<file path="src/rtl/pc_sequencer_pkg.sv">
// Shared types and constants for the RV32I fetch-stage PC sequencer.
package pc_sequencer_pkg;

   typedef enum logic [1:0] {
      IDLE,
      REQ,
      WAIT,
      HOLD
   } state_e;

   localparam logic [31:0] NOP                  = 32'h0000_0013;
   localparam logic [31:0] DEFAULT_RESET_VECTOR = 32'h0000_0000;
   localparam logic [31:0] DEFAULT_TRAP_VECTOR  = 32'h0000_0100;

endpackage

</file>
<file path="src/rtl/pc_next_sel.sv">
// Next-PC priority select (trap > redirect > pending > sequential) and redirect alignment check.
// PC_MISALIGN_TRAP_EN: misaligned redirect targets become traps instead of being force-aligned.
module pc_next_sel
   import pc_sequencer_pkg::*;
#(
   parameter logic [31:0] TRAP_VECTOR = DEFAULT_TRAP_VECTOR
) (
   input  logic [31:0] pc,
   input  logic        redirect_valid,
   input  logic [31:0] redirect_target,
   input  logic        trap_req,
   input  logic        pend_valid,
   input  logic        pend_trap,
   input  logic [31:0] pend_target,
   output logic [31:0] seq_pc,
   output logic        merged_valid,
   output logic        merged_trap,
   output logic [31:0] merged_target,
   output logic [31:0] next_pc,
   output logic        misalign
);

   logic        evt_valid;
   logic        evt_trap;
   logic [31:0] evt_target;
   logic        redirect_misaligned;

`ifdef PC_MISALIGN_TRAP_EN
   assign redirect_misaligned = redirect_valid && !trap_req && (redirect_target[1:0] != 2'b00);
`else
   logic [1:0] unused_low_bits;
   assign unused_low_bits     = redirect_target[1:0];
   assign redirect_misaligned = 1'b0;
`endif

   // NOTE: every output gets a default first so no path through the block infers a latch.
   always_comb begin
      evt_valid  = trap_req || redirect_valid;
      evt_trap   = trap_req || redirect_misaligned;
      evt_target = evt_trap ? TRAP_VECTOR : {redirect_target[31:2], 2'b00};

      merged_valid  = pend_valid;
      merged_trap   = pend_valid && pend_trap;
      merged_target = pend_target;
      // A pending trap is never displaced by a later plain redirect.
      if (evt_valid && (evt_trap || !(pend_valid && pend_trap))) begin
         merged_valid  = 1'b1;
         merged_trap   = evt_trap;
         merged_target = evt_target;
      end
   end

   assign seq_pc   = pc + 32'd4;
   assign next_pc  = merged_valid ? merged_target : seq_pc;
   assign misalign = redirect_misaligned;

endmodule

</file>
<file path="src/rtl/pc_sequencer.sv">
// Fetch-stage PC sequencer: one outstanding imem request, valid/ready hand-off to decode.
// Optional PC_MISALIGN_TRAP_EN (see pc_next_sel) turns misaligned redirects into traps.
module pc_sequencer
   import pc_sequencer_pkg::*;
#(
   parameter logic [31:0] RESET_VECTOR = DEFAULT_RESET_VECTOR,
   parameter logic [31:0] TRAP_VECTOR  = DEFAULT_TRAP_VECTOR
) (
   input  logic        clk,
   input  logic        rst_n,
   output logic        imem_req,
   output logic [31:0] imem_addr,
   input  logic        imem_gnt,
   input  logic        imem_rvalid,
   input  logic [31:0] imem_rdata,
   output logic        if_valid,
   input  logic        if_ready,
   output logic [31:0] if_instr,
   output logic [31:0] if_pc,
   output logic [31:0] if_pcplus4,
   input  logic        redirect_valid,
   input  logic [31:0] redirect_target,
   input  logic        trap_req,
   output logic        misalign_exc
);

   state_e      state, state_n;
   logic [31:0] pc, pc_n;
   logic        pend_valid, pend_valid_n;
   logic        pend_trap, pend_trap_n;
   logic [31:0] pend_target, pend_target_n;
   logic        capture;

   logic [31:0] seq_pc;
   logic        merged_valid;
   logic        merged_trap;
   logic [31:0] merged_target;
   logic [31:0] next_pc;
   logic        misalign;

   pc_next_sel #(
      .TRAP_VECTOR(TRAP_VECTOR)
   ) u_next_sel (
      .pc             (pc),
      .redirect_valid (redirect_valid),
      .redirect_target(redirect_target),
      .trap_req       (trap_req),
      .pend_valid     (pend_valid),
      .pend_trap      (pend_trap),
      .pend_target    (pend_target),
      .seq_pc         (seq_pc),
      .merged_valid   (merged_valid),
      .merged_trap    (merged_trap),
      .merged_target  (merged_target),
      .next_pc        (next_pc),
      .misalign       (misalign)
   );

   // The fetch address is the PC register itself, so it holds steady until a grant.
   assign imem_addr = pc;

   always_comb begin
      state_n       = state;
      pc_n          = pc;
      pend_valid_n  = 1'b0;
      pend_trap_n   = 1'b0;
      pend_target_n = pend_target;
      capture       = 1'b0;

      unique case (state)
         IDLE: begin
            state_n = REQ;
            if (merged_valid) pc_n = merged_target;
         end
         REQ: begin
            pend_valid_n  = merged_valid;
            pend_trap_n   = merged_trap;
            pend_target_n = merged_target;
            if (imem_gnt) state_n = WAIT;
         end
         WAIT: begin
            pend_valid_n  = merged_valid;
            pend_trap_n   = merged_trap;
            pend_target_n = merged_target;
            if (imem_rvalid) begin
               pend_valid_n = 1'b0;
               pend_trap_n  = 1'b0;
               // A pending redirect means the returning word is stale: drop it and refetch.
               if (merged_valid) begin
                  pc_n    = merged_target;
                  state_n = REQ;
               end else begin
                  capture = 1'b1;
                  state_n = HOLD;
               end
            end
         end
         HOLD: begin
            if (merged_valid || if_ready) begin
               pc_n    = next_pc;
               state_n = REQ;
            end
         end
      endcase
   end

   // NOTE: sequential state uses non-blocking assignments so every flop samples pre-edge values.
   always_ff @(posedge clk or negedge rst_n) begin
      if (!rst_n) begin
         state        <= IDLE;
         pc           <= RESET_VECTOR;
         pend_valid   <= 1'b0;
         pend_trap    <= 1'b0;
         pend_target  <= RESET_VECTOR;
         imem_req     <= 1'b0;
         if_valid     <= 1'b0;
         if_instr     <= NOP;
         if_pc        <= RESET_VECTOR;
         if_pcplus4   <= RESET_VECTOR + 32'd4;
         misalign_exc <= 1'b0;
      end else begin
         state        <= state_n;
         pc           <= pc_n;
         pend_valid   <= pend_valid_n;
         pend_trap    <= pend_trap_n;
         pend_target  <= pend_target_n;
         imem_req     <= (state_n == REQ);
         if_valid     <= (state_n == HOLD);
         misalign_exc <= misalign;
         if (capture) begin
            if_instr   <= imem_rdata;
            if_pc      <= pc;
            if_pcplus4 <= seq_pc;
         end
      end
   end

endmodule

</file>
<file path="config.mk">
export PLATFORM = asap7
export DESIGN_NAME = pc_sequencer
export DESIGN_NICKNAME = d
export VERILOG_FILES = /design/src/rtl/pc_sequencer_pkg.sv /design/src/rtl/pc_next_sel.sv /design/src/rtl/pc_sequencer.sv
export SDC_FILE = /design/constraint.sdc
export NUM_CORES = 1
export LEC_CHECK = 0
export BUFFER_PORTS_ARGS = -buffer_cell BUFx2_ASAP7_75t_R
export CAP_MARGIN = 10
export CORE_MARGIN = 1.2
export CORE_UTILIZATION = 30
export CORNER = BC
export CTS_CLUSTER_SIZE = 24
export DETAILED_ROUTE_END_ITERATION = 12
export PLACE_DENSITY = 0.47
export SYNTH_ARGS = -nofsm -noshare
export SYNTH_HDL_FRONTEND = slang
export SYNTH_HIERARCHICAL = 1
export SYNTH_MINIMUM_KEEP_SIZE = 0
export SYNTH_SLANG_ARGS = --single-unit
</file>
<file path="constraint.sdc">
# times in ps, capacitances in fF
create_clock -name clk -period 311 [get_ports clk]
set_input_delay 93.3 -clock clk [delete_from_list [all_inputs] [get_ports clk]]
set_output_delay 93.3 -clock clk [all_outputs]
set_load 5 [all_outputs]
</file>
## Yosys cells after proc, flatten, opt, wreduce, memory -nomap -nowiden

Cells that the tools add are included.

| storage, ports and cells | value |
|---|---|
| register bits after elaboration | 166 |
| bits of input ports | 71 |
| output and inout bits | 131 |
| word-level logic and storage cells | 49 |

| cells by class | value |
|---|---|
| $add $sub $neg | 1 |
| eq/ne operators | 7 |
| muxes and demuxes | 21 |
| reduce and logical (&&, ||, !) cells | 10 |

Operators by type and width:

| operator | number |
|---|---|
| $mux 32 | 6 |
| $pmux 32 s3 | 1 |
| $add 32x3->32 const B | 1 |
| $mux 2 | 4 |
| $pmux 2 s4 | 1 |
| $mux 1 | 7 |
| $eq 2x2->1 const B | 3 |
| $eq 2x1->1 const B | 2 |
| $ne 2x2->1 const B | 2 |
| $pmux 1 s2 | 2 |
| $logic_or 1x1->1 | 3 |
| $reduce_and 3->1 | 1 |
| $reduce_bool 3->1 | 1 |
| $logic_and 1x1->1 | 2 |
| $logic_not 2->1 | 1 |
| $reduce_or 2->1 | 1 |
| $logic_not 1->1 | 1 |

## Longest topological paths before layout

Gate-level depths: netlist of the first run.

| logic depth | value |
|---|---|
| word-level depth | 9 |
| mapped depth | 11 |

## By module

The synthesis of the first run kept the hierarchy.

Modules (own cells, without submodules):

| module | instances | cells an instance | area an instance (µm²) | seq. area each (µm²) |
|---|---|---|---|---|
| pc_sequencer | 1 | 833 | 115.590 | 63.306 |
| pc_next_sel | 1 | 270 | 26.579 | 0.000 |

## Least setup slack after synthesis of the first run

OpenSTA, ideal clock, no wires.

| path | value |
|---|---|
| kind | input to register |
| from | input redirect_valid |
| to | register if_pc[16] |
| library setup time | 14.8 ps |
| arrival time | 282.1 ps |
| setup slack | 14.1 ps |
| stages | 10 |
| buffers on the path | 4 |
| cells stage by stage | INVx1 BUFx2 AND3x1 INVx1 BUFx2 NOR2x2 BUFx3 BUFx2 AO21x1 OA21x2 |

| on the way | value |
|---|---|
| longest elaborated chain between the ends | 6 |

Ends and longest elaborated chain:

| what | RTL line | RTL |
|---|---|---|
| start, declared | pc_sequencer.sv:21 | `input logic redirect_valid,` |
| $logic_or 1x1->1 | pc_next_sel.sv:38 | `evt_valid = trap_req \|\| redirect_valid;` |
| $logic_and 1x1->1 | pc_next_sel.sv:46 | `if (evt_valid && (evt_trap \|\| !(pend_valid && pend_trap))) begin` |
| $mux 1 | pc_next_sel.sv:46 |  |
| named net merged_valid | pc_sequencer.sv:35 | `logic merged_valid;` |
| $mux 1 | pc_sequencer.sv:89 | `if (merged_valid) begin` |
| $mux 1 | pc_sequencer.sv:85 | `if (imem_rvalid) begin` |
| $mux 1 | pc_sequencer.sv:70 | `unique case (state)` |
| end signal, assigned | pc_sequencer.sv:132 | `if_pc <= pc;` |
| end, declared | pc_sequencer.sv:19 | `output logic [31:0] if_pc,` |

The timed path passes the listed nets, and every way through them passes these cells.
A chain may end at the register's enable or synchronous reset.

## Worst setup path in the final report of the first run

| path | value |
|---|---|
| from | register pc[4], in the netlist imem_addr[4] |
| to | register pc[29], in the netlist imem_addr[29] |

| on the way | value |
|---|---|
| longest elaborated chain between the ends | 4 |

Ends and longest elaborated chain:

| what | RTL line | RTL |
|---|---|---|
| start, declared | pc_sequencer.sv:28 | `logic [31:0] pc, pc_n;` |
| start signal, assigned | pc_sequencer.sv:123 | `pc <= pc_n;` |
| $add 32x3->32 | pc_next_sel.sv:53 | `assign seq_pc = pc + 32'd4;` |
| named net seq_pc[29] | pc_sequencer.sv:34 | `logic [31:0] seq_pc;` |
| $mux 32 | pc_next_sel.sv:54 | `assign next_pc = merged_valid ? merged_target : seq_pc;` |
| named net next_pc[29] | pc_sequencer.sv:38 | `logic [31:0] next_pc;` |
| $mux 32 | pc_sequencer.sv:99 | `if (merged_valid \|\| if_ready) begin` |
| $pmux 32 s3 | pc_sequencer.sv:70 |  |

The timed path passes the listed nets, and every way through them passes these cells. The select of a mux whose other input is x is not followed.

==> results of run 1 <==
[power groups by stage]
stage / Sequential [W] / Clock (W) / Combinational [W]
finish: 0.00150 / 0.000980 / 0.00279
global route: 0.00152 / 0.00103 / 0.00292
CTS: 0.00150 / 0.00100 / 0.00282
detailed placement: 0.00152 / 0 / 0.00281
global placement: 0.00151 / 0 / 0.00280
floorplan: 0.00147 / 0 / 0.00224
[metal layers]
layer | global-route usage [%] | vias to the layer above | routed length [um]
M1 | - | 4123 | -
M2 | 20.42 | 6299 | 1749
M6 | 0 | 0 | 0
M4 | 2.771 | 131 | 307
M5 | 2.364 | 0 | 139
M7 | 0 | - | 0
M3 | 14.00 | 555 | 1704
[state kept, by name (all words and copies together) (netlist names)]
register	flops
if_valid	1
pend_trap	1
if_instr	32
if_pcplus4	32
pend_target	32
if_pc	32
state	2
misalign_exc	1
pend_valid	1
imem_req	1
imem_addr	32
[cell usage in the layout (no fill, tap or decap), types with 4 or more instances in the layout]
cell         count
AND3x1         140
INVx1          238
OA21x2          74
AND5x1           9
TIEHIx1        167
AND2x2          51
DFFASRHQNx1    167
BUFx16f         16
XOR2x2          24
BUFx12           4
BUFx3           29
AOI211x1        33
AO21x1         172
BUFx6f           8
BUFx2          201
NOR2x1          36
NAND2x1          6
AO32x1          32
AND4x1          18
[cell type report]
type | instances | area, sq um
well taps | 160 | 4.666
flip-flops and latches | 167 | 63.31
tie cells | 168 | 7.348
fillers | 2433 | 296.0
multi-input cells | 613 | 61.70
inverters | 238 | 10.41
clock buffers | 26 | 6.809
clock inverters | 5 | 0.3937
repair buffers | 236 | 18.24
[path summary, 6_finish.rpt]
check,from,endpoint,slack (ps),depth (start not counted)
min in group clk,imem_addr[5],imem_addr[5],46,1
max in group asynchronous,rst_n,if_pcplus4[2],191,2
max,imem_addr[4],imem_addr[29],17,9
min,rst_n,if_pc[23],39,1
max reg2reg,imem_addr[4],imem_addr[29],17,9
min reg2reg,imem_addr[5],imem_addr[5],46,1
[logic make-up (layout without fill, tap and decap cells)]
family	after synthesis	after routing	synth area share, %
other cells	2	168	0.06153
simple gates	268	268	17.10
flops	167	167	44.53
buf+inv	321	505	12.01
xor+xnor	30	30	3.415
compound gates	315	315	22.89
[stage by stage]
stage | std cells | total power, W
CTS | 1613 | 0.005320
global route | 1613 | 0.005474
floorplan | 1269 | 0.003711
finish | 1613 | 0.005271
global placement | 1582 | 0.004315
detailed placement | 1582 | 0.004324
==> results.ini, run 1 <==
[run_status]
status=complete, no violations

[timing]
finalHoldViolations=0
setup_viol=0
fin_tns_setup_ps=0
worst_slew_pin_slew_ps=187.6
max_freq_mhz=3396
fin_ws_ps=16.55
period_needed_ps=294.4
maxSlewViolCount=0
slew_headroom_pct=41.36
skew_ps=9.979
whs_ps=39.22
rsz0062_at_grt=no
finalCritPeriodShare_pct=94.68

[place]
place_congestion=0.5294
place_area_sq_um=165.7
port_buffers=199
preCtsSetupSlack_ps=14.34
hpwl_um=2742

[cts]
cts-buffers-inserted=17
cts_resized=0
clk_latency_ps=65
tritoncts=built
ctsHoldBuffers=0
cts.sinks=167
postCtsSetupRepairBufs=0
clk_pin_slew_ps=11
cts_root_buffer=BUFx8
cts.path.max_buffers=2
h-tree-depth=4

[synth]
async_flop_share_pct=100.0
synth_area_sq_um=142.2
yosysSeqAreaShare_pct=44.53
synth.most_common_cell=INVx1
netlist_top_cells_count=238 x INVx1, 172 x AO21x1, 167 x DFFASRHQNx1, 140 x AND3x1, 74 x OA21x2
synth_seq_cells=167
syn_inst=1103
avgSynthCellArea_sq_um=0.1289
synth-main-ff-cell=DFFASRHQNx1
yosysTopAreaCell=DFFASRHQNx1
ys_top_cells_by_area=DFFASRHQNx1 45%, AO21x1 11%, AND3x1 8.6%
synth_top_area_share_pct=44.53
synth.distinct_cells=29
yosys_warnings=33

[worst_hold_path]
holdCritPathClass=input port to asynchronous set/reset pin

[die]
fp.dieH_um=24.17
num_rows=80
io_pins=202
start_util_pct=30.32
core-area_sq_um=468.9
die-area_sq_um=584.1
die_w_um=24.17

[critical_path]
cp_slowest_cell=AND4x1
cp.arrival_ps=338
startpoint_type=register
critPathBufInv=2
endpoint_kind=register
crit_path_max_incr_delay_ps=48
worstPathMaxFanout=8
crit_type=register to register
worstPathCellList=INVx1 > AND4x1 > AND4x1 > AND5x2 > XOR2x1 > AO21x2 > INVx1 > AO32x1 > AOI211x1
cpLargestDelayFamily=simple AND/OR/NAND/NOR gates
cp_data_required_time_ps=355

[route]
antenna_left=0
wire_per_inst_um=2.418
viasPerCell=6.887
drc=0
vias=11110
wirelength_um=3901
drt_iter0_drc=192
drtPass1Iterations=3

[pwr]
clockPowerShare_pct=18.6
p_comb_share_pct=52.9
power_density_nw_per_um2=30490
ir_worst_vdd_v=0.01153
p_leak_nw=86.98
swShare_pct=42.86
p_int_w=0.003012
p_switching_w=0.002259
seqPwrFrac_pct=28.5

[finish]
final_cell_area_sq_um=172.9
drive_gt1_share_pct=29.46
areaGrowthSynthToFinish_pct=21.60
fin_nets=1512
post-route-util_pct=36.87
antennaDiodeCount=0

[global_route]
grt_remaining_overflow=0
grt_max_degree=60
grt_pass1_vias=9657
grt_usage_pct=7.991
grt_pass1_wl_um=5801

[job]
maxCapViolCount=0

No activity file was read; power rests on OpenSTA's default activity.
==> run 2, diff against run 1 <==
--- a/config.mk
+++ b/config.mk
@@ -12,6 +12,7 @@
 export CORNER = BC
 export CTS_CLUSTER_SIZE = 24
 export DETAILED_ROUTE_END_ITERATION = 12
+export GPL_TIMING_DRIVEN = 0
 export PLACE_DENSITY = 0.47
 export SYNTH_ARGS = -nofsm -noshare
 export SYNTH_HDL_FRONTEND = slang
==> run 2 against run 1 <==
  * Setup slack worse by 4.5 ps
  * Register-to-register slack gained 3 ps
  * Largest power group unchanged
  * Non-clock buffer count increased by 49
  * Flip-flop and latch count is the same
  * Combinational power increased by 3%
  * Power rose by 1.3%
  * Critical path depth rose by 2
  * Core utilization rose by 0.77 points
  * Global-route usage is 0.26 points higher
  * First-iteration DRC count shrank 12%
  * Clock power is essentially flat
==> results.ini, run 2 (same netlist as run 1, synthesis figures left out) <==
[run_status]
status=complete, no violations

[die]
fp.dieH_um=24.17
num_rows=80
die-area_sq_um=584.1
core-area_sq_um=468.9
die_w_um=24.17
start_util_pct=30.32
io_pins=202

[timing]
slew_headroom_pct=52.69
finalHoldViolations=0
max_freq_mhz=3346
rsz0062_at_grt=no
whs_ps=36.98
period_needed_ps=298.9
skew_ps=7.508
finalCritPeriodShare_pct=96.11
setup_viol=0
worst_slew_pin_slew_ps=151.4
fin_ws_ps=12.10
maxSlewViolCount=0

[critical_path]
crit_path_max_incr_delay_ps=35
cp_data_required_time_ps=350
cp.arrival_ps=338
startpoint_type=input port
endpoint_kind=register
cp_common_cell=BUFx2
worstPathMaxFanout=15
worstPathCellList=BUFx2 > INVx1 > BUFx2 > AND3x1 > INVx1 > BUFx2 > NOR2x2 > NAND2x2 > BUFx3 > BUFx3 > OA21x2
crit_type=input port to register
cp_slowest_cell=BUFx2

[pwr]
seqPwrFrac_pct=27.8
p_int_w=0.003048
p_leak_nw=90.23
p_comb_share_pct=53.9
finalPower_w=0.005338
p_switching_w=0.002290
ir_worst_vdd_v=0.009948
swShare_pct=42.89
power_density_nw_per_um2=30240
clockPowerShare_pct=18.3

[route]
drt_iter0_drc=169
viasPerCell=6.763
dr_wl_m4_um=299
wl_m3_um=1771
drc=0
wire_per_inst_um=2.418
drtPass1Iterations=3
vias=11230
wirelength_um=4016
antenna_left=0
m2_length_um=1783

[global_route]
grt_max_degree=67
grt_remaining_overflow=0
grt_pass1_vias=9820
grt_usage_pct=8.251
grt_pass1_wl_um=5929

[finish]
layout_common_cells=269 x BUFx2, 238 x INVx1, 172 x AO21x1, 167 x DFFASRHQNx1, 167 x TIEHIx1
areaGrowthSynthToFinish_pct=24.15
antennaDiodeCount=0
drive_gt1_share_pct=31.71
post-route-util_pct=37.64
fin_nets=1561
final_common_cell=BUFx2

[cts]
tritoncts=built
cts.path.max_buffers=2
cts_resized=0
cts_root_buffer=BUFx8
clk_pin_slew_ps=10
h-tree-depth=4
cts-buffers-inserted=17
cts.sinks=167
clk_latency_ps=64

[place]
preCtsSetupSlack_ps=-62.25
hpwl_um=3009
port_buffers=199
place_congestion=0.5370

[worst_hold_path]
holdCritPathClass=input port to asynchronous set/reset pin

[job]
maxCapViolCount=0

[run 2: changes by cell type in the layout (fill, tap and decap cells not counted), sizes merged]
cell	change
BUF	+48
[run 2: timing repair]
item                       in CTS  in global routing
setup buffers                   1                  0
setup endpoints to repair      18                  0
hold buffers                    0                  0
[run 2: through the flow]
| stage | cells | setup TNS (ps) | area [sq um] |
|---|---|---|---|
| 6_report | 1661 | 0 | 176.5 |
| 2_1_floorplan | 1269 | 0 | 149.4 |
| 5_1_grt | 1661 | 0 | 176.5 |
| 3_5_place_dp | 1630 | -5667 | 169.3 |
| 4_1_cts | 1661 | 0 | 176.5 |
| 3_3_place_gp | 1628 | -6775 | 168.6 |
[run 2: worst max-delay path, delay by kind of cell]
family / cells / cell delay, ps
AO/OA/AOI/OAI: 1 / 18
buffers and inverters: 7 / 147
AND/OR/NAND/NOR: 3 / 68
[run 2: final timing paths]
path                            endpoint  slack (ps)            from  cells past startpoint
max in group asynchronous  if_pcplus4[2]         150           rst_n                      2
max reg2reg                imem_addr[31]          19    imem_addr[2]                     11
min                            if_pc[23]          37           rst_n                      1
min reg2reg                 imem_addr[2]          46    imem_addr[2]                      1
min in group clk            if_instr[20]          44  imem_rdata[20]                      2
max                            if_pc[18]          12  redirect_valid                     11
[run 2: layout make-up]
cell class                      count  area (sq um)
Clock inverter                      5        0.4082
Sequential cell                   167         63.31
Tap cell                          160         4.666
Buffer                             83         6.663
Timing Repair Buffer              202         15.27
Tie cell                          168         7.348
Inverter                          238         10.41
Fill cell                        2476         292.4
Clock buffer                       25         6.736
Multi-Input combinational cell    613         61.70
[run 2: power groups by stage]
| stage | registers (W) | clock network, W | logic (W) |
|---|---|---|---|
| after floorplan | 0.00147 | 0 | 0.00224 |
| after global routing | 0.00150 | 0.00103 | 0.00301 |
| after detailed placement | 0.00150 | 0 | 0.00289 |
| after CTS | 0.00148 | 0.000998 | 0.00290 |
| after global placement | 0.00150 | 0 | 0.00288 |
| final | 0.00148 | 0.000977 | 0.00288 |
[run 2: routing by layer]
metal | share of wire (%) | GRT usage [%] | up-vias
M6 | 0 | 0 | 0
M7 | 0 | 0 | -
M3 | 44 | 14.67 | 539
M1 | - | - | 4218
M5 | 4.0 | 2.649 | 0
M2 | 44 | 20.64 | 6348
M4 | 7.4 | 2.863 | 128
